[config.mk]
export PLATFORM = ihp-sg13g2
export DESIGN_NAME = cl_seq_div
export DESIGN_NICKNAME = d
export VERILOG_FILES = /design/src/rtl/cl_div_pkg.sv /design/src/rtl/cl_div_step.sv /design/src/rtl/cl_seq_div.sv
export SDC_FILE = /design/constraint.sdc
export NUM_CORES = 1
export LEC_CHECK = 0
export BUFFER_PORTS_ARGS = -buffer_cell sg13g2_buf_2
export CORE_MARGIN = 20
export CORE_UTILIZATION = 37
export CTS_BUF_LIST = sg13g2_buf_8
export DETAILED_ROUTE_END_ITERATION = 7
export GPL_TIMING_DRIVEN = 1
export PLACE_DENSITY = 0.65
export REMOVE_ABC_BUFFERS = 1
export SYNTH_ARGS = -nofsm -noshare
export SYNTH_HDL_FRONTEND = slang
export SYNTH_SLANG_ARGS = --single-unit
[constraint.sdc]
create_clock -name clk -period 3.4 [get_ports clk]
set_clock_uncertainty 0.1 [all_clocks]
set_input_delay 0.34 -clock clk [delete_from_list [all_inputs] [get_ports clk]]
set_output_delay 0.34 -clock clk [all_outputs]
set_load 0.01 [all_outputs]
[src/rtl/cl_div_pkg.sv]
// Shared types for the sequential integer / carry-less divider.
// Holds the FSM encoding and helpers for sizing the iteration counter.
package cl_div_pkg;

  typedef enum logic [1:0] {
    IDLE = 2'd0,
    CALC = 2'd1,
    DONE = 2'd2
  } state_t;

  localparam int DEF_DATA_WIDTH = 32;
  localparam int CNT_W = $clog2(2 * DEF_DATA_WIDTH);

  // Counter width for a given divisor width; the quotient takes 2W steps.
  function automatic int cnt_width(input int w);
    return $clog2(2 * w);
  endfunction

endpackage

[src/rtl/cl_div_step.sv]
// One restoring-division iteration: conditional subtract (integer)
// or conditional XOR (carry-less) of the divisor from the partial remainder.
module cl_div_step #(
  parameter int DATA_WIDTH = 32,
  parameter int D_W = $clog2(DATA_WIDTH)
) (
  input  logic [DATA_WIDTH:0]   i_t,
  input  logic [DATA_WIDTH-1:0] i_divisor,
  input  logic [D_W-1:0]        i_d,
  input  logic                  i_carry_option,
  output logic [DATA_WIDTH-1:0] o_rem_next,
  output logic                  o_qbit
);

  always_comb begin
    o_rem_next = i_t[DATA_WIDTH-1:0];
    o_qbit     = 1'b0;
    if (i_carry_option) begin
      if (i_t >= {1'b0, i_divisor}) begin
        o_rem_next = DATA_WIDTH'(i_t - {1'b0, i_divisor});
        o_qbit     = 1'b1;
      end
    end else begin
      // Bits of t above d are always zero, so the XOR never touches bit W.
      if (i_t[i_d]) begin
        o_rem_next = i_t[DATA_WIDTH-1:0] ^ i_divisor;
        o_qbit     = 1'b1;
      end
    end
  end

endmodule

[src/rtl/cl_seq_div.sv]
// Iterative divider producing one quotient bit per clock, in either
// unsigned integer or GF(2)[x] carry-less mode.
module cl_seq_div
  import cl_div_pkg::*;
#(
  parameter int DATA_WIDTH = 32
) (
  input  logic                      clk,
  input  logic                      rst_n,
  input  logic                      in_valid,
  output logic                      in_ready,
  input  logic                      carry_option,
  input  logic [2*DATA_WIDTH-1:0]   dividend,
  input  logic [DATA_WIDTH-1:0]     divisor,
  output logic                      out_valid,
  input  logic                      out_ready,
  output logic [2*DATA_WIDTH-1:0]   quotient,
  output logic [DATA_WIDTH-1:0]     remainder,
  output logic                      div_by_zero,
  output logic [1:0]                o_dbg_state
);

  localparam int W  = DATA_WIDTH;
  localparam int QW = 2 * DATA_WIDTH;
  localparam int CW = cnt_width(DATA_WIDTH);
  localparam int DW = $clog2(DATA_WIDTH);

  // Handshakes: a transfer happens on a rising edge where valid and ready are
  // both high; valid never drops and payload never changes until that edge.
  state_t          r_state, w_state_next;
  logic [CW-1:0]   r_cnt;
  logic [QW-1:0]   r_dividend, r_quot;
  logic [W-1:0]    r_divisor, r_rem;
  logic [DW-1:0]   r_d, w_msb;
  logic            r_mode, r_dbz;
  logic            w_last;
  logic [W:0]      w_t;
  logic [W-1:0]    w_rem_next;
  logic            w_qbit;

  always_comb begin
    w_msb = '0;
    for (int i = 0; i < W; i++) begin
      if (divisor[i]) w_msb = DW'(i);
    end
  end

  // The first step starts from a zero remainder without clearing r_rem on accept.
  assign w_last = (r_cnt == CW'(QW - 1));
  assign w_t    = {(r_cnt == '0) ? {W{1'b0}} : r_rem, r_dividend[QW-1]};

  cl_div_step #(.DATA_WIDTH(W), .D_W(DW)) u_step (
    .i_t            (w_t),
    .i_divisor      (r_divisor),
    .i_d            (r_d),
    .i_carry_option (r_mode),
    .o_rem_next     (w_rem_next),
    .o_qbit         (w_qbit)
  );

  always_ff @(posedge clk or negedge rst_n) begin
    if (!rst_n) r_state <= IDLE;
    else        r_state <= w_state_next;
  end

  always_comb begin
    w_state_next = r_state;
    in_ready     = 1'b0;
    out_valid    = 1'b0;
    case (r_state)
      IDLE: begin
        in_ready = 1'b1;
        if (in_valid) w_state_next = (divisor == '0) ? DONE : CALC;
      end
      CALC: begin
        if (w_last) w_state_next = DONE;
      end
      DONE: begin
        out_valid = 1'b1;
        if (out_ready) w_state_next = IDLE;
      end
      default: w_state_next = IDLE;
    endcase
  end

  always_ff @(posedge clk or negedge rst_n) begin
    if (!rst_n) begin
      r_cnt      <= '0;
      r_dividend <= '0;
      r_divisor  <= '0;
      r_d        <= '0;
      r_mode     <= 1'b0;
      r_quot     <= '0;
      r_rem      <= '0;
      r_dbz      <= 1'b0;
    end else begin
      case (r_state)
        IDLE: begin
          if (in_valid) begin
            r_dividend <= dividend;
            r_divisor  <= divisor;
            r_d        <= w_msb;
            r_mode     <= carry_option;
            r_cnt      <= '0;
            if (divisor == '0) begin
              r_quot <= '1;
              r_rem  <= dividend[W-1:0];
              r_dbz  <= 1'b1;
            end else begin
              r_dbz  <= 1'b0;
            end
          end
        end
        CALC: begin
          r_rem      <= w_rem_next;
          r_quot     <= {r_quot[QW-2:0], w_qbit};
          r_dividend <= {r_dividend[QW-2:0], 1'b0};
          r_cnt      <= r_cnt + 1'b1;
        end
        default: ;
      endcase
    end
  end

  assign quotient    = r_quot;
  assign remainder   = r_rem;
  assign div_by_zero = r_dbz;
  assign o_dbg_state = r_state;

endmodule

# After elaboration in Yosys (flattened, before gate mapping)

Index checks and enable logic that the tools add are counted.
Widths: inputs -> output; s select.

Latch bits: 0
Bits in read-only memories: 0
Bits in registers: 207
RAM bits: 0
Output and inout bits: 101
Memories kept: 0
Input port bits: 101

Magnitude comparators: 2
Muxes and demuxes: 58
Reduce and logical (&&, ||, !) cells: 8
Equal/unequal tests: 7
Add/subtract/negate cells: 2
Multiply operators: 0
Shift-type cells: 0
Divide/modulo/power cells: 0
Bitwise logic cells: 1

Operator list:

| cell                | number |
|---|---|
| $pmux 64 s2         | 2 |
| $mux 32             | 6 |
| $mux 64             | 3 |
| $mux 5              | 28 |
| $pmux 32 s2         | 1 |
| $ge 33x32->1        | 1 |
| $logic_not 32->1    | 1 |
| $sub 32x32->32      | 1 |
| $xor 32x32->32      | 1 |
| $mux 2              | 6 |
| $pmux 6 s2          | 1 |
| $mux 1              | 8 |
| $ne 2x2->1 const B  | 4 |
| $lt 5x7->1 const B  | 1 |
| $add 6x1->6 const B | 1 |
| $eq 6x6->1 const B  | 1 |
| $logic_not 6->1     | 1 |
| $mux 6              | 1 |
| $pmux 2 s3          | 1 |
| $reduce_and 3->1    | 2 |
| $bmux 1 s5          | 1 |
| $reduce_and 2->1    | 2 |
| $eq 2x1->1 const B  | 1 |
| $eq 2x2->1 const B  | 1 |
| other kinds (2)     | 2 |

# Logic depth before layout (Yosys ltp)

Gate-level depths: netlist of run 1.

Depth after elaboration: 31
Depth in mapped cells: 21
Mapped depth without buffers: 16

# By module

Synthesis of run 1 repeated with hierarchy kept, for this count alone.

Cells, all modules: 1460
Area, all modules: 23245.7 um^2

By module, submodules not included:

| module      | area an instance (um^2) | cells each | instances |
|---|---|---|---|
| cl_seq_div  | 17511.2                 | 921        | 1 |
| cl_div_step | 5734.4                  | 539        | 1 |

# Worst setup path before layout of run 1

Ideal clock, no wire load.

Path kind: flip-flop to flip-flop
Start: reg r_cnt[1]
End: reg r_rem[30] (netlist: remainder[30])
Stages on the path, launching flop included: 20
Clock period less this slack: 2.435 ns
Arrival: 2.218 ns
Data required time: 3.183 ns
Path buffers: 4
Slack: 0.965 ns
Setup time: 0.117 ns
Cells stage by stage: dfrbpq_1 > buf_8 > or4_1 > buf_4 > nor2_2 > buf_8 > nand3_1 > a221oi_1 > a21o_2 > a22oi_1 > buf_4 > o21ai_1 > a21o_1 > a221oi_1 > nor2_2 > or4_1 > nand3_1 > xor2_1 > a221oi_1 > a21o_1

Word-level cells in the longest chain between the ends: 7
Elaborated cells on any way between the ends: 11
Classes of those cells: 1 x add/sub; 1 x order compare; 7 x mux; 1 x bitwise; 1 x reduce/logical

Ends and longest elaborated chain:

| item                                                                   | RTL line          | source |
|---|---|---|
| from (decl)                                                            | cl_seq_div.sv:31  | `logic [CW-1:0] r_cnt;` |
| from (signal assigned)                                                 | cl_seq_div.sv:118 | `r_cnt <= r_cnt + 1'b1;` |
| $logic_not 6->1 *                                                      | cl_seq_div.sv:50  | `assign w_t = {(r_cnt == '0) ? {W{1'b0}} : r_rem, r_dividend[QW-1]};` |
| $mux 32 *                                                              | cl_seq_div.sv:50  |  |
| parallel branches: the longest is 3 deep, another holds $sub 32x32->32 | n/a               |  |
| $mux 32 *                                                              | cl_div_step.sv:18 | `if (i_carry_option) begin` |
| $pmux 32 s2 *                                                          | cl_seq_div.sv:97  | `case (r_state)` |
| to (signal assigned)                                                   | cl_seq_div.sv:107 | `r_rem <= dividend[W-1:0];` |
| to (signal assigned)                                                   | cl_seq_div.sv:115 | `r_rem <= w_rem_next;` |
| to (decl)                                                              | cl_seq_div.sv:33  | `logic [W-1:0] r_divisor, r_rem;` |

Every way passes the cells marked *. The select of a mux whose other input is x is not followed.
A chain may end at the register's enable or synchronous reset.

# Final worst setup path of run 1

Start: reg r_cnt[0]
End: reg r_rem[2] (netlist: remainder[2])

Same word-level chain as after synthesis.

==> results of run 1 <==
==> state kept, by name (all words and copies together) (netlist names) <==
signal,count
div_by_zero,1
r_dividend,64
o_dbg_state,2
quotient,64
r_divisor,32
r_d,5
r_mode,1
r_cnt,6
remainder,32
==> logic make-up after synthesis <==
logic type,after synthesis,share of synthesized area [%]
AO/OA/AOI/OAI,529,22.8
XOR/XNOR,49,3.05
buffers and inverters,283,8.46
multiplexers,32,3.09
flip-flops,207,43.5
AND/OR/NAND/NOR,523,19.1
==> Yosys cell counts, types with 14 or more instances <==
library cell / number
xor2_1: 17
and2_1: 50
mux2_1: 25
buf_1: 137
nor3_1: 39
a21oi_1: 111
dfrbpq_1: 207
and3_1: 17
nand2_1: 188
a22oi_1: 146
xnor2_1: 32
a21o_1: 29
nor2b_1: 51
nor2_1: 71
o21ai_1: 214
a221oi_1: 26
nand2b_1: 34
inv_1: 122
nor4_1: 14
nand3_1: 30
==> final timing paths <==
kind                                                   end                  startpoint  slack [ns]
max in group asynchronous         quotient[33]$_DFFE_PN0P_                       rst_n        1.99
min in group asynchronous       r_dividend[56]$_DFFE_PN0P_                       rst_n        0.45
worst max register to register    remainder[2]$_DFFE_PN0P_        r_cnt[0]$_DFFE_PN0P_        0.29
worst max-delay path              remainder[2]$_DFFE_PN0P_        r_cnt[0]$_DFFE_PN0P_        0.29
worst min register to register  r_dividend[14]$_DFFE_PN0P_  r_dividend[14]$_DFFE_PN0P_        0.18
worst min-delay path                    r_mode$_DFFE_PN0P_                carry_option        0.15
==> placed cells by master, fill, tap and decap left out, types with 3 or more instances in the layout <==
cell type,Yosys,routed
o21ai_1,214,214
dfrbpq_1,207,207
buf_2,13,204
buf_1,137,200
nand2_1,188,187
a22oi_1,146,146
inv_1,122,125
a21oi_1,111,111
nor2_1,71,71
nor2b_1,51,51
and2_1,50,50
nor3_1,39,39
nand2b_1,34,34
buf_8,4,33
xnor2_1,32,32
nand3_1,30,30
a21o_1,29,29
a221oi_1,26,26
mux2_1,25,25
and3_1,17,17
xor2_1,17,17
nor4_1,14,14
nand4_1,7,7
mux4_1,7,7
or2_1,5,5
and4_1,4,4
or4_1,3,3
nor2_2,3,3
nand3b_1,3,3
==> area by class of cell <==
type                            instances  area (um^2)  area share, %
Multi-Input combinational cell       1133        11200           42.9
Sequential cell                       207        10100           38.8
Timing Repair Buffer                  406         3330           12.7
Clock buffer                           33          778           2.98
Inverter                              122          664           2.54
Clock inverter                          5         34.5          0.132
==> layer usage <==
metal   GRT usage (%)  up-vias  part of all wire [%]
Metal4          0.208        6                   4.3
Metal2           22.0     5942                    50
Metal1              -     6343                     -
Metal5              0        -                  0.15
Metal3           15.1      412                    46
==> stage by stage <==
stage	total power [mW]	cells	setup WS, ns
after floorplan	8.58	1462	-2.06
after global placement	10.5	1868	0.361
after detailed placement	10.6	1868	0.300
after CTS	11.9	1906	0.267
after global routing	12.8	1906	0.0332
final	12.0	1906	0.286
==> power by group through the flow <==
stage | Clock, mW | Sequential [mW] | Combinational (mW)
after global routing | 1.48 | 5.12 | 6.21
final | 1.37 | 5.03 | 5.59
after detailed placement | 0 | 5.06 | 5.50
after CTS | 1.38 | 5.04 | 5.52
after global placement | 0 | 5.05 | 5.44
after floorplan | 0 | 5.14 | 3.44
==> critical path, delay by kind of cell, from the launching register on <==
| family | cells | cell delay [ns] |
|---|---|---|
| AOI/OAI and AO/OA | 5 | 0.70 |
| DFF | 1 | 0.24 |
| buffers and inverters | 3 | 0.52 |
| and+or+nand+nor | 8 | 1.14 |
| xor gates and xnor gates | 2 | 0.27 |
==> run_results.csv, run 1 <==
group,metric,value,unit
yosys,seq_area_frac_synth,43.5,%
sta,drv_fanout,0,
placement,place_area,25300,um^2
route,wl_metal3,27.6,mm
power_and_ir_drop,power_frac_clock,11.4,%
critical_path,cp_data_required_time,3.45,ns
die,die_x,291,um
grt,grt_usage,9.15,%
min_path,holdPathStages,2,
yosys,netlist_instances,1623,
yosys,syn-cell-area,23300,um^2
sta,hold_slack,0.151,ns
route,routed_wl,60.2,mm
cts,cts_buffers,32,
critical_path,startpoint_type,"flop",
yosys,syn_area_per_cell,14.4,um^2
run,maxCapViolCount,0,
power_and_ir_drop,comb_power_share,46.6,%
yosys,synth.distinct_cells,35,
critical_path,r2r_cells,18,
critical_path,crit_fanout,8,
sta,post-route-period-util,91.6,%
yosys,synth_flop_cell,"dfrbpq_1",
critical_path,crit_chain,"or4_1 -> buf_1 -> o21ai_1 -> xor2_1 -> and3_1 -> nand3_1 -> a21o_1 -> nand3_1 -> a221oi_1 -> or3_1 -> nor2_2 -> buf_1 -> buf_1 -> nand3_1 -> nand2_1 -> a22oi_1 -> xnor2_1 -> o21ai_1",
layout,final_area,26200,um^2
yosys,yosys_warnings,1,
route,wl_metal4,2.57,mm
grt,overflow,0,
layout,drive_gt1_share,13.1,%
status,status,"completed",
power_and_ir_drop,power.switching,4.67,mW
sta,tightest_slew,0.562,ns
grt,grt_pass1_vias,12700,
sta,hold_violations,0,
sta,max_slew_margin,77.6,%
sta,setup_tns,0,ns
yosys,ys_seq_elements,207,
layout,n_fill_cell,3895,
power_and_ir_drop,power_density,458,nW/um^2
cts,clk_latency,0.29,ns
route,drc_errors,0,
route,drt_iter0_drc,846,
grt,grt_pass1_wl,91.2,mm
cts,clock_sinks,207,
route,vias,12700,
placement,routabilityCongestion,0.542,
placement,port_buffers,201,
cts,cts_hold_buf,0,
cts,cts-root-buf,"buf_8",
cts,cts_buffer_depth,3,
cts,post_cts.repair.setup_buffers,0,
cts,clk_pin_slew,0.04,ns
route,drtAntennaViolNets,0,
layout,fin_util,42.5,%
critical_path,crit_type,"flop to flop",
die,ios,202,
critical_path,cp_slowest_cell,"o21ai_1",
yosys,yosysTopAreaCell,"dfrbpq_1",
power_and_ir_drop,power_leakage,2320,nW
die,core.rowCount,65,
grt,antenna_found_initial,0,
sta,rsz0062_at_grt,"no",
route,first_pass_iters,5,
critical_path,cp-end-kind,"flop",
route,wl_per_cell,31.6,um
sta,finalSetupViolCount,0,
layout,antenna_cells,0,
sta,max_freq,0.321,GHz
grt,grt_start_max_net_pins,9,
power_and_ir_drop,seq_power_share,42.0,%
layout,fin_nets,2003,
min_path,worstHoldPathType,"input pin to flop",
die,die_y,291,um
die,die_area,84700,um^2
sta,fin_crit,3.11,ns
die,tap-cell-count,0,
cts,post_cts_resized,0,
yosys,synth_top_area_share,43.5,%
critical_path,arrival,3.16,ns
power_and_ir_drop,vdd_drop_max,8440,uV
route,metal2Wirelength,30.0,mm
sta,slew_viol_final,0,
die,coreArea,61600,um^2
die,start_util,37.9,%
cts,htreeDepth,2,
power_and_ir_drop,p_int,7.32,mW
yosys,synth_area_leaders,"dfrbpq_1 43%, o21ai_1 8.3%, a22oi_1 6.8%",
layout,areaGrowthSynthToFinish,12.2,%
cts,cts_tree,"done",
power_and_ir_drop,swShare,38.9,%
placement,dpl.hpwl,48.3,mm
route,vias_per_cell,6.66,
critical_path,critPathMaxStageDelay,0.26,ns
Power figures use the tool's default switching activity.
==> inputs of run 2 (changes only) <==
--- a/config.mk
+++ b/config.mk
@@ -6,12 +6,13 @@
 export NUM_CORES = 1
 export LEC_CHECK = 0
 export BUFFER_PORTS_ARGS = -buffer_cell sg13g2_buf_2
+export CAP_MARGIN = 20
 export CORE_MARGIN = 20
-export CORE_UTILIZATION = 37
+export CORE_UTILIZATION = 40
 export CTS_BUF_LIST = sg13g2_buf_8
 export DETAILED_ROUTE_END_ITERATION = 7
 export GPL_TIMING_DRIVEN = 1
-export PLACE_DENSITY = 0.65
+export PLACE_DENSITY = 0.69
 export REMOVE_ABC_BUFFERS = 1
 export SYNTH_ARGS = -nofsm -noshare
 export SYNTH_HDL_FRONTEND = slang
==> run 2 against run 1 <==
Combinational power about the same. Sequential power about the same. Worst hold slack improved by 0.0024 ns. Setup slack got worse by 0.0095 ns. Largest power group unchanged. Via count decreased by 0.99%. Register-to-register slack about the same. Die area decreased by 6.5%. Cell count about the same. Count of clock-buffer cells in the layout unchanged.
==> run_results.csv, run 2 (synthesis gave the netlist of run 1 again) <==
group,metric,value,unit
power_and_ir_drop,power_frac_clock,11.3,%
route,vias_per_cell,6.60,
layout,final_area,26100,um^2
cts,clock_sinks,207,
route,metal2Wirelength,28.9,mm
cts,cts_tree,"done",
power_and_ir_drop,power_density,457,nW/um^2
critical_path,crit_buf_inv,2,
run,maxCapViolCount,0,
sta,fin_crit,3.12,ns
min_path,holdPathStages,2,
route,wl_metal3,27.0,mm
cts,cts_buffer_depth,3,
critical_path,crit_type,"flop to flop",
layout,fin_util,45.6,%
die,die_x,281,um
route,first_pass_iters,5,
cts,post_cts_resized,0,
cts,clk_latency,0.28,ns
sta,finalSetupViolCount,0,
grt,grt_start_max_net_pins,9,
critical_path,cp-end-kind,"flop",
route,routed_wl,58.5,mm
sta,tightest_slew,0.468,ns
grt,overflow,0,
critical_path,crit_chain,"or4_1 -> nor2_2 -> buf_1 -> o21ai_1 -> a221oi_1 -> nand4_1 -> a21o_1 -> nand3_1 -> a221oi_1 -> nor3_1 -> nand2_1 -> buf_1 -> o21ai_1 -> nand2_1 -> o21ai_1 -> xnor2_1 -> nand2_1 -> a22oi_1",
critical_path,worstSetupPathDepth,18,
power_and_ir_drop,swShare,38.8,%
sta,rsz0062_at_grt,"no",
grt,grt_pass1_vias,12600,
cts,clk_pin_slew,0.04,ns
placement,dpl.hpwl,47.1,mm
grt,grt_pass1_wl,88.9,mm
placement,routabilityCongestion,0.560,
sta,max_freq,0.320,GHz
critical_path,critPathMaxStageDelay,0.26,ns
cts,cts_buffers,32,
power_and_ir_drop,comb_power_share,46.6,%
die,coreArea,57400,um^2
route,drc_errors,0,
die,ios,202,
sta,hold_violations,0,
grt,grt_usage,9.39,%
layout,drive_gt1_share,13.0,%
power_and_ir_drop,seq_power_share,42.1,%
die,die_y,281,um
die,core.rowCount,63,
die,tap-cell-count,0,
layout,layout.cells.non_filler,1905,
power_and_ir_drop,vdd_drop_max,10500,uV
critical_path,cp_data_required_time,3.45,ns
die,die_area,79200,um^2
placement,dp_cells,1867,
layout,layout_commonest_cell,"o21ai_1",
placement,port_buffers,201,
route,wl_metal4,2.58,mm
placement,place_area,25300,um^2
layout,areaGrowthSynthToFinish,12.1,%
power_and_ir_drop,p_int,7.31,mW
sta,post-route-period-util,91.9,%
power_and_ir_drop,power_leakage,2080,nW
route,vias,12600,
route,wl_per_cell,30.7,um
critical_path,cp_top_family,"simple AND/OR/NAND/NOR gates",
cts,htreeDepth,2,
critical_path,crit_fanout,8,
route,drt_iter0_drc,872,
layout,fin_nets,2002,
sta,slew_viol_final,0,
power_and_ir_drop,power.switching,4.64,mW
sta,max_slew_margin,81.3,%
cts,cts-root-buf,"buf_8",
cts,post_cts.repair.setup_buffers,0,
sta,drv_fanout,0,
layout,final_cell_mix,"214 x o21ai_1, 207 x dfrbpq_1, 206 x buf_2",
route,drtAntennaViolNets,0,
critical_path,startpoint_type,"flop",
critical_path,cp_slowest_cell,"or4_1",
cts,cts_hold_buf,0,
critical_path,r2r_cells,18,
min_path,worstHoldPathType,"input pin to flop",
critical_path,arrival,3.17,ns
layout,antenna_cells,0,
die,start_util,40.6,%
status,status,"completed",
grt,antenna_found_initial,0,
[run 2: changes by cell type in the layout (fill, tap and decap cells not counted), sizes merged]
cell  before  now
buf      439  438
[run 2: layer usage]
metal,vias to the layer above,global-route usage [%],share of wire (%)
Metal1,6358,-,-
Metal2,5828,22.5,49
Metal3,389,15.4,46
Metal4,2,0.357,4.4
Metal5,-,0,0.012
[run 2: worst paths after layout]
check / start / endpoint / slack, ns
max in group asynchronous: rst_n / r_cnt[4]$_DFFE_PN0P_ / 2.06
min in group asynchronous: rst_n / remainder[19]$_DFFE_PN0P_ / 0.41
worst min register to register: r_dividend[61]$_DFFE_PN0P_ / r_dividend[61]$_DFFE_PN0P_ / 0.18
worst max-delay path: r_cnt[1]$_DFFE_PN0P_ / remainder[27]$_DFFE_PN0P_ / 0.28
worst min-delay path: carry_option / r_mode$_DFFE_PN0P_ / 0.15
worst max register to register: r_cnt[1]$_DFFE_PN0P_ / remainder[27]$_DFFE_PN0P_ / 0.28
[run 2: area by class of cell]
cell class	count	area (um^2)
clock buffers	33	778
clock inverters	5	32.7
fillers	3523	31200
inverters	122	664
multi-input cells	1133	11200
flip-flops and latches	207	10100
repair buffers	405	3310
[run 2: metrics by stage]
stage               TNS [ns]  hold WS, ns  worst slack [ns]  power, mW
detailed placement         0        0.176             0.364       10.5
floorplan            -185.95        0.162             -2.06       8.58
CTS                        0        0.131             0.334       11.9
global placement           0        0.171             0.496       10.4
global route               0        0.128            0.0224       12.7
finish                     0        0.153             0.277       11.9
[run 2: worst reg2reg max path: cells and delay by family (launching register included)]
family	cells	stage delay (ns)
AND/OR/NAND/NOR	8	1.22
AO/OA/AOI/OAI	7	0.87
buffers and inverters	2	0.43
flip-flops	1	0.24
XOR/XNOR	1	0.11
[run 2: power groups by stage]
| stage | clock network [mW] | registers (mW) | logic [mW] |
|---|---|---|---|
| 6_report | 1.35 | 5.03 | 5.57 |
| 5_1_grt | 1.46 | 5.12 | 6.14 |
| 4_1_cts | 1.36 | 5.04 | 5.49 |
| 3_5_place_dp | 0 | 5.06 | 5.46 |
| 3_3_place_gp | 0 | 5.05 | 5.38 |
| 2_1_floorplan | 0 | 5.14 | 3.44 |
==> inputs of run 3 (changes only) <==
--- a/config.mk
+++ b/config.mk
@@ -16,4 +16,5 @@
 export REMOVE_ABC_BUFFERS = 1
 export SYNTH_ARGS = -nofsm -noshare
 export SYNTH_HDL_FRONTEND = slang
+export SYNTH_HIERARCHICAL = 1
 export SYNTH_SLANG_ARGS = --single-unit
==> run 3 against run 2 <==
Global-route usage fell by 0.65 points. Cell count fell by 8.6%. Maximum frequency is 1.8% lower. Worst hold slack worse by 0.0034 ns. Utilization is 0.89 points lower. Register-to-register slack worse by 0.06 ns. Combinational power increased by 7.2%. Critical path depth fell by 1. Area after synthesis fell by 0.30%. Count of clock-buffer cells in the layout is the same. Cell area is 2.2% lower. Largest cell class unchanged.
==> run_results.csv, run 3 <==
group,metric,value,unit
power_and_ir_drop,power_leakage,2110,nW
placement,dpl.hpwl,44.4,mm
critical_path,setup.worst_path.end,"remainder[18]$_DFFE_PN0P_",
die,die_x,281,um
power_and_ir_drop,vdd_drop_max,12600,uV
power_and_ir_drop,power.total,12.2,mW
die,die_area,79000,um^2
sta,max_slew_margin,84.0,%
cts,cts-root-buf,"buf_8",
critical_path,crit_chain,"nor4_1 -> nand2_1 -> buf_2 -> buf_1 -> and2_1 -> a221oi_1 -> a21oi_1 -> a221oi_1 -> nor3_2 -> o21ai_1 -> a21oi_1 -> a21oi_1 -> nor4_1 -> or4_1 -> a221oi_1 -> mux2_1 -> mux2_1",
placement,place_ws,0.265,ns
critical_path,crit_buf_inv,2,
route,routed_wl,54.8,mm
yosys,yosysTopAreaCell,"dfrbpq_1",
critical_path,crit_type,"flop to flop",
grt,grt_pass1_vias,11600,
critical_path,worstSetupPathDepth,17,
placement,port_buffers,201,
die,die_y,281,um
yosys,syn_area_per_cell,15.9,um^2
cts,clk_latency,0.28,ns
cts,cts_hold_buf,0,
cts,cts_buffer_depth,3,
route,drt_iter0_drc,649,
critical_path,startpoint_type,"flop",
die,tap-cell-count,0,
critical_path,cp_slowest_cell,"a21oi_1",
yosys,synth.most_common_cell,"dfrbpq_1",
route,wl_per_cell,31.5,um
critical_path,crit_start,"r_cnt[2]$_DFFE_PN0P_",
yosys,synth_area_leaders,"dfrbpq_1 44%, mux2_1 7.3%, a22oi_1 7.2%",
yosys,seq_area_frac_synth,43.6,%
route,wl_metal3,26.6,mm
grt,grt_start_max_net_pins,9,
sta,setup_tns,0,ns
cts,cts_tree,"done",
min_path,worstHoldStart,"dividend[0]",
grt,grt_pass1_wl,82.1,mm
min_path,worstHoldPathType,"input pin to flop",
die,start_util,40.6,%
sta,max_freq,0.314,GHz
sta,tightest_slew,0.401,ns
status,status,"completed",
route,metal2Wirelength,26.5,mm
yosys,yosys_warnings,4,
yosys,synth_top_area_share,43.6,%
route,first_pass_iters,5,
layout,final_cell_mix,"211 x buf_2, 207 x dfrbpq_1, 158 x buf_1",
sta,slew_viol_final,0,
layout,drive_gt1_share,15.0,%
grt,overflow,0,
layout,multi_input_area,10900,um^2
layout,antenna_cells,0,
layout,areaGrowthSynthToFinish,10.0,%
yosys,ys_seq_elements,207,
sta,post-route-period-util,93.5,%
run,maxCapViolCount,0,
critical_path,crit_fanout,6,
cts,clk_pin_slew,0.04,ns
placement,routabilityCongestion,0.579,
yosys,syn-cell-area,23300,um^2
layout,regArea,10100,um^2
sta,hold_violations,0,
sta,layout_setup_ws,0.220,ns
route,drtAntennaViolNets,0,
route,drc_errors,0,
yosys,yosys-top-cells-count,"207 x dfrbpq_1, 155 x a22oi_1, 138 x o21ai_1",
min_path,holdPathStages,3,
critical_path,cp_data_required_time,3.46,ns
yosys,netlist_instances,1460,
layout,fin_nets,1842,
layout,final_area,25600,um^2
sta,drv_fanout,0,
critical_path,r2r_cells,17,
route,vias,11700,
power_and_ir_drop,power_density,478,nW/um^2
placement,place_area,24800,um^2
sta,fin_crit,3.18,ns
cts,cts_buffers,31,
critical_path,cp_top_family,"compound AO/OA/AOI/OAI gates",
yosys,synth_flop_cell,"dfrbpq_1",
route,vias_per_cell,6.71,
die,core.rowCount,63,
critical_path,cp-end-kind,"flop",
layout,layout_commonest_cell,"buf_2",
critical_path,r2r_slack,0.22,ns
cts,clock_sinks,207,
layout,n_fill_cell,3472,
grt,grt_usage,8.74,%
sta,rsz0062_at_grt,"no",
grt,antenna_found_initial,0,
critical_path,r2r_start,"r_cnt[2]$_DFFE_PN0P_",
die,ios,202,
yosys,synth.distinct_cells,40,
route,wl_metal4,1.73,mm
critical_path,arrival,3.24,ns
cts,htreeDepth,2,
critical_path,critPathMaxStageDelay,0.26,ns
sta,finalSetupViolCount,0,
critical_path,r2r_end,"remainder[18]$_DFFE_PN0P_",
die,coreArea,57300,um^2
sta,hold_slack,0.150,ns
-- run 3: repair_timing --
action,CTS,global route
endpoints found under the setup margin,0,21
setup buffers,0,3
gates resized for setup,0,1
-- run 3: per-layer routing --
metal	global-route usage (%)	up-vias	part of all wire (%)
Metal5	0	-	0.031
Metal4	0.195	4	3.2
Metal3	15.1	305	49
Metal2	20.2	5556	48
Metal1	-	5831	-
-- run 3: layout make-up --
| class | count | share of cell area (%) |
|---|---|---|
| Sequential cell | 207 | 39.6 |
| Timing Repair Buffer | 370 | 12.0 |
| Multi-Input combinational cell | 1004 | 42.6 |
| Clock buffer | 33 | 3.04 |
| Clock inverter | 1 | 0.0213 |
| Inverter | 127 | 2.71 |
-- run 3: power by group --
part | switching, mW | total (mW) | internal, mW
registers | 0.486 | 4.90 | 4.42
clock network | 0.623 | 1.34 | 0.716
logic | 3.42 | 5.97 | 2.56
-- run 3: logic make-up (layout without fill, tap and decap cells) --
| kind of cell | count (synthesis) | after routing | synth area share, % |
|---|---|---|---|
| buffers and inverters | 249 | 531 | 9.62 |
| AOI/OAI and AO/OA | 395 | 395 | 17.4 |
| and+or+nand+nor | 463 | 463 | 17.8 |
| muxes | 104 | 104 | 8.98 |
| DFF | 207 | 207 | 43.6 |
| xor gates and xnor gates | 42 | 42 | 2.62 |
-- run 3: how the worst min path moves through the flow --
| stage | slack [ns] | endpoint |
|---|---|---|
| final | 0.15 | r_dividend[0]$_DFFE_PN0P_ |
| after global routing | 0.13 | r_mode$_DFFE_PN0P_ |
| after CTS | 0.13 | r_dividend[0]$_DFFE_PN0P_ |
| after detailed placement | 0.18 | r_dividend[40]$_DFFE_PN0P_ |
| after global placement | 0.17 | r_dividend[24]$_DFFE_PN0P_ |
| after floorplan | 0.16 | r_dividend[10]$_DFFE_PN0P_ |
-- run 3: through the flow --
step,std cells,utilization [%]
2_1_floorplan,1338,-
3_3_place_gp,1705,43.2
3_5_place_dp,1705,43.2
4_1_cts,1739,44.6
5_1_grt,1742,44.7
6_report,1742,44.7
-- run 3: worst reg2reg max path, stage by stage (launching register included) --
cell and delay, ns:
dfrbpq_1 0.22, nor4_1 0.17, nand2_1 0.10, buf_2 0.13
buf_1 0.13, and2_1 0.16, a221oi_1 0.18, a21oi_1 0.17
a221oi_1 0.20, nor3_2 0.10, o21ai_1 0.17, a21oi_1 0.18
a21oi_1 0.26, nor4_1 0.12, or4_1 0.20, a221oi_1 0.22
mux2_1 0.15, mux2_1 0.10
